==> src/rtl/fix_tx_scheduler.sv <==
// Round-robin arbiter for the single outbound FIX message-creation path.
// Latches the winner's type/host, pulses start, and holds until done or watchdog expiry.
module fix_tx_scheduler #(
    parameter int NUM_REQ = 4,
    parameter int HOST_W  = 8,
    parameter int TYPE_W  = 4,
    parameter int TIMEOUT = 1024,
    parameter int TO_W    = 11
) (
    input  logic                       clk,
    input  logic                       rst,
    input  logic [NUM_REQ-1:0]         req_i,
    input  logic [NUM_REQ*TYPE_W-1:0]  req_type_i,
    input  logic [NUM_REQ*HOST_W-1:0]  req_host_i,
    input  logic                       done_i,
    output logic [NUM_REQ-1:0]         gnt_o,
    output logic                       start_o,
    output logic [TYPE_W-1:0]          message_type_o,
    output logic [HOST_W-1:0]          host_addr_o,
    output logic                       busy_o,
    output logic                       abort_o,
    output logic                       timeout_err_o
);

    localparam int IDX_W = (NUM_REQ > 1) ? $clog2(NUM_REQ) : 1;

    typedef enum logic [1:0] {S_IDLE, S_START, S_WAIT, S_GAP} state_t;

    state_t              state_q;
    logic [IDX_W-1:0]    rr_ptr_q;
    logic [IDX_W-1:0]    win_q;
    logic [TO_W-1:0]     wd_q;
    logic [TYPE_W-1:0]   type_q;
    logic [HOST_W-1:0]   host_q;
    logic [NUM_REQ-1:0]  gnt_q;
    logic                start_q;
    logic                busy_q;
    logic                abort_q;
    logic                err_q;

    logic [TYPE_W-1:0]   type_a [NUM_REQ];
    logic [HOST_W-1:0]   host_a [NUM_REQ];
    logic [NUM_REQ-1:0]  elig;
    logic                pick_valid;
    logic [IDX_W-1:0]    pick_idx;
    logic [IDX_W-1:0]    rr_d;

    always_comb begin
        for (int i = 0; i < NUM_REQ; i++) begin
            type_a[i] = req_type_i[i*TYPE_W +: TYPE_W];
            host_a[i] = req_host_i[i*HOST_W +: HOST_W];
            // Type 0 means "no message": such a requester is never eligible.
            elig[i]   = req_i[i] && (type_a[i] != '0);
        end
    end

    // Scan from the highest offset down so the nearest eligible index after rr_ptr wins.
    always_comb begin : pick_c
        int               cand;
        logic [IDX_W-1:0] cand_idx;
        // NOTE: every combinational output gets a default first so no latch is inferred.
        pick_valid = 1'b0;
        pick_idx   = '0;
        cand       = 0;
        cand_idx   = '0;
        for (int k = NUM_REQ - 1; k >= 0; k--) begin
            cand = int'(rr_ptr_q) + k;
            if (cand >= NUM_REQ) cand = cand - NUM_REQ;
            cand_idx = IDX_W'(cand);
            if (elig[cand_idx]) begin
                pick_valid = 1'b1;
                pick_idx   = cand_idx;
            end
        end
    end

    assign rr_d = (win_q == IDX_W'(NUM_REQ - 1)) ? '0 : win_q + 1'b1;

    // NOTE: state uses non-blocking assignments; reset is synchronous, sampled at the clock edge.
    always_ff @(posedge clk) begin
        if (!rst) begin
            state_q  <= S_IDLE;
            rr_ptr_q <= '0;
            win_q    <= '0;
            wd_q     <= '0;
            type_q   <= '0;
            host_q   <= '0;
            gnt_q    <= '0;
            start_q  <= 1'b0;
            busy_q   <= 1'b0;
            abort_q  <= 1'b0;
            err_q    <= 1'b0;
        end else begin
            start_q <= 1'b0;
            gnt_q   <= '0;
            abort_q <= 1'b0;
            case (state_q)
                S_IDLE: begin
                    if (pick_valid) begin
                        state_q <= S_START;
                        win_q   <= pick_idx;
                        type_q  <= type_a[pick_idx];
                        host_q  <= host_a[pick_idx];
                        start_q <= 1'b1;
                        gnt_q   <= NUM_REQ'(1) << pick_idx;
                        busy_q  <= 1'b1;
                    end
                end
                S_START: begin
                    state_q <= S_WAIT;
                    wd_q    <= '0;
                end
                S_WAIT: begin
                    // Completion takes priority over a coincident watchdog expiry.
                    if (done_i) begin
                        state_q  <= S_GAP;
                        rr_ptr_q <= rr_d;
                        wd_q     <= '0;
                    end else if (wd_q == TO_W'(TIMEOUT - 1)) begin
                        state_q  <= S_GAP;
                        rr_ptr_q <= rr_d;
                        abort_q  <= 1'b1;
                        err_q    <= 1'b1;
                        wd_q     <= '0;
                    end else begin
                        wd_q <= wd_q + 1'b1;
                    end
                end
                S_GAP: begin
                    state_q <= S_IDLE;
                    busy_q  <= 1'b0;
                    type_q  <= '0;
                    host_q  <= '0;
                    wd_q    <= '0;
                end
                default: state_q <= S_IDLE;
            endcase
        end
    end

    assign gnt_o          = gnt_q;
    assign start_o        = start_q;
    assign message_type_o = type_q;
    assign host_addr_o    = host_q;
    assign busy_o         = busy_q;
    assign abort_o        = abort_q;
    assign timeout_err_o  = err_q;

endmodule

==> config.mk <==
export PLATFORM = asap7
export DESIGN_NAME = fix_tx_scheduler
export DESIGN_NICKNAME = d
export VERILOG_FILES = /design/src/rtl/fix_tx_scheduler.sv
export SDC_FILE = /design/constraint.sdc
export NUM_CORES = 1
export LEC_CHECK = 0
export BUFFER_PORTS_ARGS = -buffer_cell BUFx2_ASAP7_75t_R
export CORE_UTILIZATION = 50
export CORNER = WC
export DETAILED_ROUTE_END_ITERATION = 8
export HOLD_SLACK_MARGIN = 8.0
export PLACE_DENSITY = 0.81
export SYNTH_ARGS = -nofsm -noshare
export SYNTH_HDL_FRONTEND = slang
export SYNTH_SLANG_ARGS = --single-unit
export TNS_END_PERCENT = 10
==> constraint.sdc <==
# times in ps, capacitances in fF
create_clock -name clk -period 610 [get_ports clk]
set_clock_uncertainty 15 [all_clocks]
set_input_delay 30.5 -clock clk [delete_from_list [all_inputs] [get_ports clk]]
set_output_delay 30.5 -clock clk [all_outputs]
set_load 1 [all_outputs]
# [Yosys cells after proc, flatten, opt, wreduce, memory -nomap -nowiden]
# Index checks and enable logic that the tools add are counted.
[classes] n_mux=44 n_reduce_logical=21 n_eq_ne=7 order_cmp=9 n_addsub=9 shift=1 bitwise_logic=4
[ops] cell="$mux W2" n=14
[ops] cell="$mux W8" n=3
[ops] cell="$mux W11" n=2
[ops] cell="$pmux W11 S2" n=1
[ops] cell="$bmux W8 S2" n=1
[ops] cell="$pmux W8 S2" n=1
[ops] cell="$reduce_bool A4 Y1" n=4
[ops] cell="$ge A3 B3 Y1 const B" n=4
[ops] cell="$lt A2 B3 Y1 const B" n=4
[ops] cell="$mux W4" n=3
[ops] cell="$add A11 B1 Y11 const B" n=1
[ops] cell="$eq A11 B10 Y1 const B" n=1
[ops] cell="$mux W1" n=11
[ops] cell="$reduce_and A2 Y1" n=5
[ops] cell="$bmux W1 S2" n=4
[ops] cell="$bmux W4 S2" n=1
[ops] cell="$pmux W2 S4" n=1
[ops] cell="$pmux W4 S2" n=1
[ops] cell="$sub A2 B1 Y2 const B" n=4
[ops] cell="$add A2 B2 Y3 const B" n=2
[ops] cell="$eq A2 B2 Y1 const B" n=3
[ops] cell="$reduce_and A3 Y1" n=2
[ops] cell="$reduce_bool A2 Y1" n=3
[ops] cell="$logic_and A1 B1 Y1" n=4
[ops] cell="other kinds (13)" n=15
[totals] output_inout_bits=20 elab_cells=106 in_bits=55 ff_bits=37

# [Depth between registers and ports, before layout]
# Gate-level depths: netlist of the first run.
[logic_depth] word_depth=15 depth_mapped=9 ltp_nobuf=6

# [Worst setup path after synthesis of the first run]
# No wires, ideal clock.
[synth_path] kind="reg2reg" startpoint="reg wd_q[4]" endpoint="reg rr_ptr_q[0]" setup_ps=27.6 path_stages_with_launch=8 path_slack_ps=154.2 t_required_ps=567.4 synth_period_minus_slack_ps=455.8 arrival_ps=413.2 path_cell_list="DFFHQNx1 -> OR3x1 -> OR4x1 -> OR4x1 -> AO21x1 -> NAND2x1 -> OA211x2 -> BUFx2"
[synth_via] elab_chain_len=3
[synth_lines] element="from (decl)" line_no="32" source="logic [TO_W-1:0] wd_q;"
[synth_lines] element="from (signal assigned)" line_no="126" source="wd_q <= wd_q + 1'b1;"
[synth_lines] element="$eq A11 B10 Y1" line_no="119" source="end else if (wd_q == TO_W'(TIMEOUT - 1)) begin"
[synth_lines] element="$reduce_bool A2 Y1 (no source line)"
[synth_lines] element="$reduce_and A2 Y1 (no source line)"
[synth_lines] element="to (signal assigned)" line_no="117" source="rr_ptr_q <= rr_d;"
[synth_lines] element="to (signal assigned)" line_no="121" source="rr_ptr_q <= rr_d;"
[synth_lines] element="to (decl)" line_no="30" source="logic [IDX_W-1:0] rr_ptr_q;"
# No other way between the ends.
# A chain may end at the register's enable or synchronous reset.

# [Final worst setup path of the first run]
[layout_path] startpoint="reg rr_ptr_q[0]" endpoint="reg host_q[6] (netlist: host_addr_o[6])"
[layout_via] elab_chain_len=15 word_cells_on_any_way=39
[layout_lines] element="$add A2 B2 Y3" line_no="67" source="cand = int'(rr_ptr_q) + k;"
[layout_lines] element="$ge A3 B3 Y1 or $sub A2 B1 Y2 (tied branches)" line_no="68" source="if (cand >= NUM_REQ) cand = cand - NUM_REQ;"
[layout_lines] element="$mux W2" line_no="68"
[layout_lines] element="$bmux W1 S2" line_no="70" source="if (elig[cand_idx]) begin"
[layout_lines] element="$mux W1 (not written as such)" line_no="70"
[layout_lines] element="$mux W2 (4 in series)" line_no="70"
[layout_lines] element="$not A2 Y3 (not written as such)" line_no="103" source="host_q <= host_a[pick_idx];"
[layout_lines] element="$bmux W8 S2" line_no="103"
[layout_lines] element="$mux W8 (not written as such) (2 in series)" line_no="103"
[layout_lines] element="$mux W8" line_no="99" source="if (pick_valid) begin"
[layout_lines] element="$pmux W8 S2" line_no="97" source="case (state_q)"
[layout_lines] element="to (signal assigned)" line_no="103"
[layout_lines] element="to (decl)" line_no="34" source="logic [HOST_W-1:0] host_q;"
# Several ways; a longest one is shown, not always the timed one. The select of a mux whose other input is x is not followed.

==> results.py, run 1 <==
metrics = {
    "floorplanning": {
        "die_y_um": 10.0,
        "placementRows": 29,
        "die_x_um": 10.0,
        "initial_core_util": 0.514,
        "dieArea_um2": 100,
        "core_area_um2": 62.6,
        "ios": 75,
    },
    "pwr": {
        "p_total_mw": 0.167,
        "p_leak_nw": 480,
        "power_density_nw_per_um2": 4080,
        "vdd_drop_max_v": 0.00155,
    },
    "yosys": {
        "synth_seq_cells": 37,
        "syn_area_um2": 32.1,
        "syn_avg_cell_area_um2": 0.123,
        "ys.flop_type": "DFFHQNx1",
        "synth_cell_type_count": 29,
        "synth_cells": 261,
        "ys_seq_area_frac": 0.336,
        "async_flop_share": 0,
        "synth_fp_nets": 316,
        "yosysWarningCount": 1,
    },
    "sta": {
        "setup-violations-final": 0,
        "drv_slew": 0,
        "fin_setup_tns_ps": 0,
        "worstMarginPinSlew_ps": 173,
        "max_freq_ghz": 1.87,
        "hold_violations": 0,
        "fin_crit_sh": 0.878,
        "max-slew-margin-rel": 0.458,
        "rsz0062_at_grt": "no",
        "period_needed_ps": 536,
    },
    "layout": {
        "final_area_um2": 40.9,
        "area_growth_pct": 27.1,
        "fin_nets": 406,
        "drive_gt1_frac": 0.474,
        "diodes": 0,
    },
    "routing": {
        "wirelength_um": 735,
        "vias_per_cell": 6.72,
        "drt_iter0_drc": 81,
        "first_pass_iters": 4,
        "drc_errors": 0,
        "avgRoutedWirePerCell_um": 1.79,
        "final_antenna_net_count": 0,
        "vias": 2757,
    },
    "critical_path": {
        "crit_fanout": 14,
        "worstPathRequired_ps": 660,
        "cp_data_arrival_time_ps": 586,
        "regToRegSetupSlack_ps": 74,
        "start_kind": "flip-flop",
        "criticalPathCategory": "reg -> reg",
        "ff2ff_path_depth": 7,
        "cp-end-kind": "flip-flop",
    },
    "worst_hold_path": {
        "hold_path.class": "in -> reg",
        "min_path_cells": 4,
    },
    "global_routing": {
        "grt_pass1_wl_um": 1150,
        "grt_max_degree": 20,
        "grt-ovfl-total": 0,
        "grt_util_m3": 0.168,
        "busiest_layer": "M2",
        "m2_usage": 0.198,
        "grt_pass1_vias": 2600,
        "track_usage": 0.0905,
        "use_m4": 0.0282,
    },
    "clock_network": {
        "clock-root-buffer": "BUFx2",
        "cts_sinks": 37,
        "clkLatencyLatePin_ps": 83,
        "cts_resized": 0,
        "path_clk_slew_ps": 55,
        "cts-htree-levels": 2,
        "clockBufferDepth": 2,
        "numCtsBuffers": 5,
        "cts_tree": "built",
    },
    "placement": {
        "port_buffers": 74,
        "dp_hpwl_um": 550,
        "placed_area_um2": 37.7,
        "gp_congestion": 0.565,
    },
    "run": {
        "max-cap-violations": 0,
    },
    "outcome": {
        "status": "complete, no violations",
    },
}
[routing by layer]
metal | share of wire | wire (um) | vias to the layer above
M5 | 0.084 | 62 | 0
M1 | - | - | 1103
M2 | 0.35 | 259 | 1390
M3 | 0.45 | 332 | 208
M7 | 0 | 0 | -
M6 | 0 | 0 | 0
M4 | 0.11 | 80 | 56
[synthesized netlist by cell type (5+ instances only)]
cell       n  area share
AND2x2    13       0.035
AO32x1     6       0.022
AO211x2    5       0.036
NOR2x1     7       0.019
AO21x1    15       0.041
BUFx3      6       0.016
INVx1     31       0.042
DFFHQNx1  37        0.34
AND3x1    38        0.10
OR4x1      8       0.025
OA211x2    6       0.022
NAND2x1   15       0.041
BUFx2     14       0.032
AO221x1   11       0.050
OR3x1      6       0.016
OA21x2    20       0.063
[stage by stage]
| stage | worst slack [ps] | util | cells | hold WS [ps] |
|---|---|---|---|---|
| floorplan | 154 | - | 261 | 21.4 |
| global placement | 121 | 0.602 | 375 | 72.8 |
| detailed placement | 119 | 0.602 | 375 | 73.2 |
| CTS | 77.1 | 0.647 | 405 | 8.07 |
| global route | 57.3 | 0.653 | 410 | 10.8 |
| finish | 74.4 | 0.653 | 410 | 13.8 |
[kinds of logic (layout without fill, tap and decap cells)]
kind of cell    count (synthesis)  count (layout)  share of synthesized area
simple gates                   95              95                      0.268
xor+xnor                        3               3                     0.0150
flops                          37              37                      0.336
compound gates                 73              73                      0.282
buf+inv                        53             144                     0.0993
[layout make-up]
type                       instances  area, um2
fill                             335       21.7
multi-input combinational        171       18.2
sequential                        37       10.8
timing repair buffer             105       7.65
tap                               58       1.69
inverter                          31       1.36
clock buffer                       8       1.21
[cells in the final DEF, fill, tap and decap left out, types with 7 or more instances in the layout]
cell	instances
AND2x2	13
AND3x1	38
AO21x1	15
AO221x1	11
BUFx2	110
DFFHQNx1	37
INVx1	31
NAND2x1	15
NOR2x1	7
OA21x2	20
OR4x1	8
[final timing paths]
| path | start | to |
|---|---|---|
| worst min register to register | wd_q[10]$_SDFFE_PN0P_ | wd_q[10]$_SDFFE_PN0P_ |
| worst min-delay path | req_type_i[15] | message_type_o[3]$_SDFFE_PN0P_ |
| worst max register to register | rr_ptr_q[0]$_SDFFE_PN0P_ | host_addr_o[6]$_SDFFE_PN0P_ |
| worst max-delay path | rr_ptr_q[0]$_SDFFE_PN0P_ | host_addr_o[6]$_SDFFE_PN0P_ |
[sequential cells by signal (all words and copies together), names as in the netlist, 2 cells and up]
signal / flops
message_type_o: 4
win_q: 2
state_q: 2
gnt_o: 4
rr_ptr_q: 2
host_addr_o: 8
wd_q: 11
[critical path, cell delays in order, from the launching register on]
cell and delay (ps):
DFFHQNx1 115, AND3x2 64, OAI21x1 50, NAND2x1 111
AO211x2 76, BUFx2 27, AO32x1 33, BUFx2 27
[report_power, final]
| part | switching [mW] | total, mW | leakage (nW) | internal, mW |
|---|---|---|---|---|
| clock | 0.0195 | 0.0497 | 23.1 | 0.0301 |
| combinational | 0.0227 | 0.0491 | 359 | 0.0260 |
| sequential | 0.00290 | 0.0681 | 98.5 | 0.0651 |
[what timing repair did]
action / 4_1_cts / 5_1_grt
setup buffers: 0 / 0
hold buffers: 22 / 5
endpoints found under the hold margin: 20 / 7
No activity file was read; power rests on OpenSTA's default activity.
==> run 2: changes to the inputs <==
--- a/config.mk
+++ b/config.mk
@@ -10,7 +10,8 @@
 export CORNER = WC
 export DETAILED_ROUTE_END_ITERATION = 8
 export HOLD_SLACK_MARGIN = 8.0
-export PLACE_DENSITY = 0.81
+export PLACE_DENSITY = 0.78
+export REMOVE_ABC_BUFFERS = 1
 export SYNTH_ARGS = -nofsm -noshare
 export SYNTH_HDL_FRONTEND = slang
 export SYNTH_SLANG_ARGS = --single-unit
==> run 2 against run 1 <==
Compared with the run above: sequential cell count stayed put; register-to-register slack lost 34 ps; critical path depth stayed put; die area stayed put; final cell count rose by 1.2%; non-clock buffer count up 5; first-iteration DRC count fell by 16%; clock-buffer cell count shrank 3; routed wire length grew 0.14%; highest routed layer unchanged.
==> results.py, run 2 (synthesis results as in run 1) <==
metrics = {
    "outcome": {
        "status": "complete, no violations",
    },
    "worst_hold_path": {
        "hp-start": "req_host_i[5]",
        "hold_path.class": "in -> reg",
    },
    "critical_path": {
        "cp-startpoint": "rr_ptr_q[0]$_SDFFE_PN0P_",
        "criticalPathCategory": "reg -> reg",
        "worstPathRequired_ps": 658,
        "cp-end-kind": "flip-flop",
        "rr_startpoint": "rr_ptr_q[0]$_SDFFE_PN0P_",
        "cpMaxStageDelayCell": "NAND2x1",
        "cpMostUsedCell": "BUFx2",
        "path_cells": "AND3x2, OAI21x1, NAND2x1, AO211x2, BUFx2, AO32x1, BUFx2",
        "cp_data_arrival_time_ps": 618,
        "cp_slowest_stage_delay_ps": 125,
        "cpLargestDelayFamily": "simple AND/OR/NAND/NOR gates",
        "start_kind": "flip-flop",
        "crit_fanout": 18,
        "cp.buffers_inverters": 2,
    },
    "clock_network": {
        "numCtsBuffers": 5,
        "cts_sinks": 37,
        "cts_setup_buffers": 0,
        "cts_tree": "built",
        "cts-htree-levels": 2,
        "clockBufferDepth": 2,
        "cts_resized": 0,
        "clkLatencyLatePin_ps": 83,
        "path_clk_slew_ps": 61,
        "clock-root-buffer": "BUFx2",
    },
    "placement": {
        "port_buffers": 74,
        "dp_hpwl_um": 539,
        "gp_congestion": 0.549,
        "placed_area_um2": 37.7,
        "dp_worst_setup_slack_ps": 103,
        "dp.cells": 375,
    },
    "layout": {
        "layoutNonFillerInstCount": 415,
        "fin_nets": 411,
        "largest_register_ffs": 11,
        "area_growth_pct": 26.4,
        "drive_gt1_frac": 0.482,
        "final_common_cell": "BUFx2",
        "diodes": 0,
        "layout_common_cells": "115 x BUFx2, 38 x AND3x1, 37 x DFFHQNx1, 31 x INVx1, 20 x OA21x2",
        "fin_util": 0.650,
        "top_register": "wd_q",
        "final_area_um2": 40.6,
    },
    "sta": {
        "fin_setup_tns_ps": 0,
        "fin_ws_ps": 40.2,
        "rsz0062_at_grt": "no",
        "hold_violations": 0,
        "max_freq_ghz": 1.75,
        "worstMarginPinSlew_ps": 186,
        "period_needed_ps": 570,
        "drv_slew": 0,
        "setup-violations-final": 0,
        "fin_crit_sh": 0.934,
        "max-slew-margin-rel": 0.419,
        "hold_ws_ps": 13.8,
    },
    "global_routing": {
        "track_usage": 0.0914,
        "grt-ovfl-total": 0,
        "grt_pass1_wl_um": 1180,
        "grt_pass1_vias": 2683,
        "grt_max_degree": 19,
    },
    "pwr": {
        "vdd_drop_max_v": 0.00115,
        "seq_power_share": 0.458,
        "p_total_mw": 0.149,
        "p_sw_mw": 0.0474,
        "switching_share": 0.318,
        "intPower_mw": 0.101,
        "power.share.clock": 0.202,
        "combPwrFrac": 0.340,
        "power_density_nw_per_um2": 3660,
        "p_leak_nw": 472,
    },
    "routing": {
        "first_pass_iters": 4,
        "avgRoutedWirePerCell_um": 1.77,
        "final_antenna_net_count": 0,
        "vias_per_cell": 6.69,
        "drt_iter0_drc": 68,
        "wirelength_um": 736,
        "vias": 2776,
        "drc_errors": 0,
    },
    "floorplanning": {
        "die_x_um": 10.0,
        "placementRows": 29,
        "die_y_um": 10.0,
        "core_area_um2": 62.6,
        "initial_core_util": 0.514,
        "dieArea_um2": 100,
        "ios": 75,
    },
    "run": {
        "max-cap-violations": 0,
    },
}
## run 2: final cells by class
type                       count  area, um2
clock buffer                   5      0.365
clock inverter                 3      0.262
fill                         347       21.9
inverter                      31       1.36
multi-input combinational    171       18.2
sequential                    37       10.8
tap                           58       1.69
timing repair buffer         110       8.02
## run 2: repair_timing
| action | CTS | global route |
|---|---|---|
| hold buffers | 30 | 2 |
| endpoints found under the hold margin | 20 | 2 |
| setup endpoints to repair | 0 | 0 |
## run 2: path summary, 6_finish.rpt
check | end | slack, ps | depth (start not counted)
max reg2reg | host_addr_o[4]$_SDFFE_PN0P_ | 40 | 7
min reg2reg | wd_q[10]$_SDFFE_PN0P_ | 72 | 2
min | host_addr_o[5]$_SDFFE_PN0P_ | 14 | 4
max | host_addr_o[4]$_SDFFE_PN0P_ | 40 | 7
## run 2: power by group through the flow
stage                     combinational (mW)  clock, mW  sequential (mW)
after floorplan                       0.0310          0           0.0702
after global placement                0.0453          0           0.0705
after detailed placement              0.0456          0           0.0706
after CTS                             0.0500     0.0304           0.0681
after global routing                  0.0530     0.0320           0.0685
final                                 0.0506     0.0301           0.0681
## run 2: routing by layer
metal,routed length [um],vias to the layer above,track usage
M3,328,199,0.170
M2,268,1412,0.198
M5,54,0,0.0506
M1,-,1113,-
M4,85,52,0.0310
M7,0,-,0
M6,0,0,0
## run 2: worst min-delay path, stage by stage
cell,delay (ps)
BUFx2,23
OA21x2,23
OA21x2,34
AO221x1,32
==> run 3: changes to the inputs <==
--- a/config.mk
+++ b/config.mk
@@ -5,6 +5,7 @@
 export SDC_FILE = /design/constraint.sdc
 export NUM_CORES = 1
 export LEC_CHECK = 0
+export ABC_CLOCK_PERIOD_IN_PS = 723
 export BUFFER_PORTS_ARGS = -buffer_cell BUFx2_ASAP7_75t_R
 export CORE_UTILIZATION = 50
 export CORNER = WC
==> constraint.sdc (replaced) <==
# times in ps, capacitances in fF
create_clock -name clk -period 723 [get_ports clk]
set_clock_uncertainty 15 [all_clocks]
set_input_delay 36.15 -clock clk [delete_from_list [all_inputs] [get_ports clk]]
set_output_delay 36.15 -clock clk [all_outputs]
set_load 1 [all_outputs]
==> run 3 against run 2 <==
Compared with the run above: register-to-register slack improved by 140 ps; sequential share of layout area is 1.1 points higher; worst setup slack improved by 140 ps; non-clock buffer count decreased by 23; fmax grew 4.7%; die area stayed put; final cell count down 5.5%; core utilization is 2.7 points lower; worst hold slack got worse by 1.4 ps; critical endpoint is now message_type_o[0]$_SDFFE_PN0P_; largest cell class unchanged; largest power group unchanged; highest routed layer unchanged.
==> results.py, run 3 (synthesis results as in run 1) <==
metrics = {
    "outcome": {
        "status": "complete, no violations",
    },
    "sta": {
        "setup-violations-final": 0,
        "hold_violations": 0,
        "fin_setup_tns_ps": 0,
        "fin_ws_ps": 179,
        "period_needed_ps": 544,
        "rsz0062_at_grt": "no",
        "max-slew-margin-rel": 0.299,
        "max_freq_ghz": 1.84,
        "worstMarginPinSlew_ps": 224,
        "drv_slew": 0,
        "fin_crit_sh": 0.753,
    },
    "placement": {
        "dp_worst_setup_slack_ps": 169,
        "gp_congestion": 0.527,
        "port_buffers": 74,
        "dp.cells": 372,
        "dp_hpwl_um": 527,
    },
    "layout": {
        "diodes": 0,
        "final_common_cell": "BUFx2",
        "largest_register_ffs": 11,
        "top_register": "wd_q",
        "area_growth_pct": 21.2,
        "layout_common_cells": "93 x BUFx2, 38 x AND3x1, 37 x DFFHQNx1, 31 x INVx1, 20 x OA21x2",
        "layoutNonFillerInstCount": 392,
        "fin_nets": 388,
        "drive_gt1_frac": 0.446,
    },
    "pwr": {
        "p_leak_nw": 445,
        "vdd_drop_max_v": 0.00107,
        "power_density_nw_per_um2": 3100,
    },
    "global_routing": {
        "grt-ovfl-total": 0,
        "grt_max_degree": 22,
        "m2_usage": 0.190,
        "grt_util_m3": 0.162,
        "use_m4": 0.0237,
        "grt_pass1_wl_um": 1100,
        "busiest_layer": "M2",
        "grt_pass1_vias": 2477,
        "track_usage": 0.0850,
    },
    "routing": {
        "m2_length_um": 261,
        "drc_errors": 0,
        "vias_per_cell": 6.84,
        "drt_iter0_drc": 93,
        "avgRoutedWirePerCell_um": 1.76,
        "wl_m3_um": 313,
        "first_pass_iters": 4,
        "wl_m4_um": 70,
        "wirelength_um": 688,
        "vias": 2680,
        "final_antenna_net_count": 0,
    },
    "clock_network": {
        "numCtsBuffers": 5,
        "cts_setup_buffers": 0,
        "cts-hold-fix-buffers": 10,
        "cts_tree": "built",
        "cts_sinks": 37,
        "clkLatencyLatePin_ps": 77,
        "cts-htree-levels": 2,
        "clockBufferDepth": 2,
        "clock-root-buffer": "BUFx2",
        "cts_resized": 0,
        "path_clk_slew_ps": 53,
    },
    "floorplanning": {
        "ios": 75,
        "dieArea_um2": 100,
        "initial_core_util": 0.514,
        "die_x_um": 10.0,
        "die_y_um": 10.0,
        "core_area_um2": 62.6,
        "placementRows": 29,
    },
    "critical_path": {
        "crit_fanout": 21,
        "criticalPathCategory": "reg -> reg",
        "cpMaxStageDelayCell": "NAND2x1",
        "worstPathRequired_ps": 762,
        "regToRegSetupSlack_ps": 179,
        "path_cells": "AND3x2, OAI21x1, NAND2x1, AO211x2, AO32x1",
        "cp_data_arrival_time_ps": 583,
        "cp_slowest_stage_delay_ps": 133,
        "start_kind": "flip-flop",
        "cp-end-kind": "flip-flop",
    },
    "worst_hold_path": {
        "hold_path.class": "in -> reg",
    },
    "run": {
        "max-cap-violations": 0,
    },
}
## run 3: worst max-delay path: cells and delay by family (launching register included)
family	cells	cell delay [ps]
simple gates	2	196
flops	1	114
compound gates	3	188
## run 3: area by class of cell
type	count	area [um2]
timing repair buffer	87	6.34
tap	58	1.69
inverter	31	1.36
fill	336	23.6
multi-input combinational	171	18.2
clock inverter	1	0.0729
sequential	37	10.8
clock buffer	7	0.554
## run 3: worst paths after layout
kind | start | to | cells past startpoint
worst max-delay path | rr_ptr_q[0]$_SDFFE_PN0P_ | message_type_o[0]$_SDFFE_PN0P_ | 5
worst min-delay path | done_i | state_q[0]$_SDFFE_PN0P_ | 4
worst max register to register | rr_ptr_q[0]$_SDFFE_PN0P_ | message_type_o[0]$_SDFFE_PN0P_ | 5
worst min register to register | wd_q[10]$_SDFFE_PN0P_ | wd_q[10]$_SDFFE_PN0P_ | 2
## run 3: report_power, final
group          total [mW]  internal [mW]  leakage [nW]  switching (mW)
sequential         0.0575         0.0549          98.5         0.00245
combinational      0.0391         0.0203           338          0.0185
clock              0.0244        0.00900          8.60          0.0154
## run 3: metrics by stage
step / hold slack [ps] / util / power, mW / area, um2
global placement: 74.0 / 0.599 / 0.0974 / 37.5
global route: 8.95 / 0.623 / 0.125 / 39.0
CTS: 11.0 / 0.620 / 0.121 / 38.8
finish: 12.5 / 0.623 / 0.121 / 39.0
detailed placement: 74.2 / 0.599 / 0.0976 / 37.5
floorplan: 24.0 / - / 0.0854 / 30.3
## run 3: metal layers
metal / vias up / part of all wire
M4: 52 / 0.10
M7: - / 0
M3: 196 / 0.45
M1: 1067 / -
M2: 1365 / 0.38
M6: 0 / 0
M5: 0 / 0.063
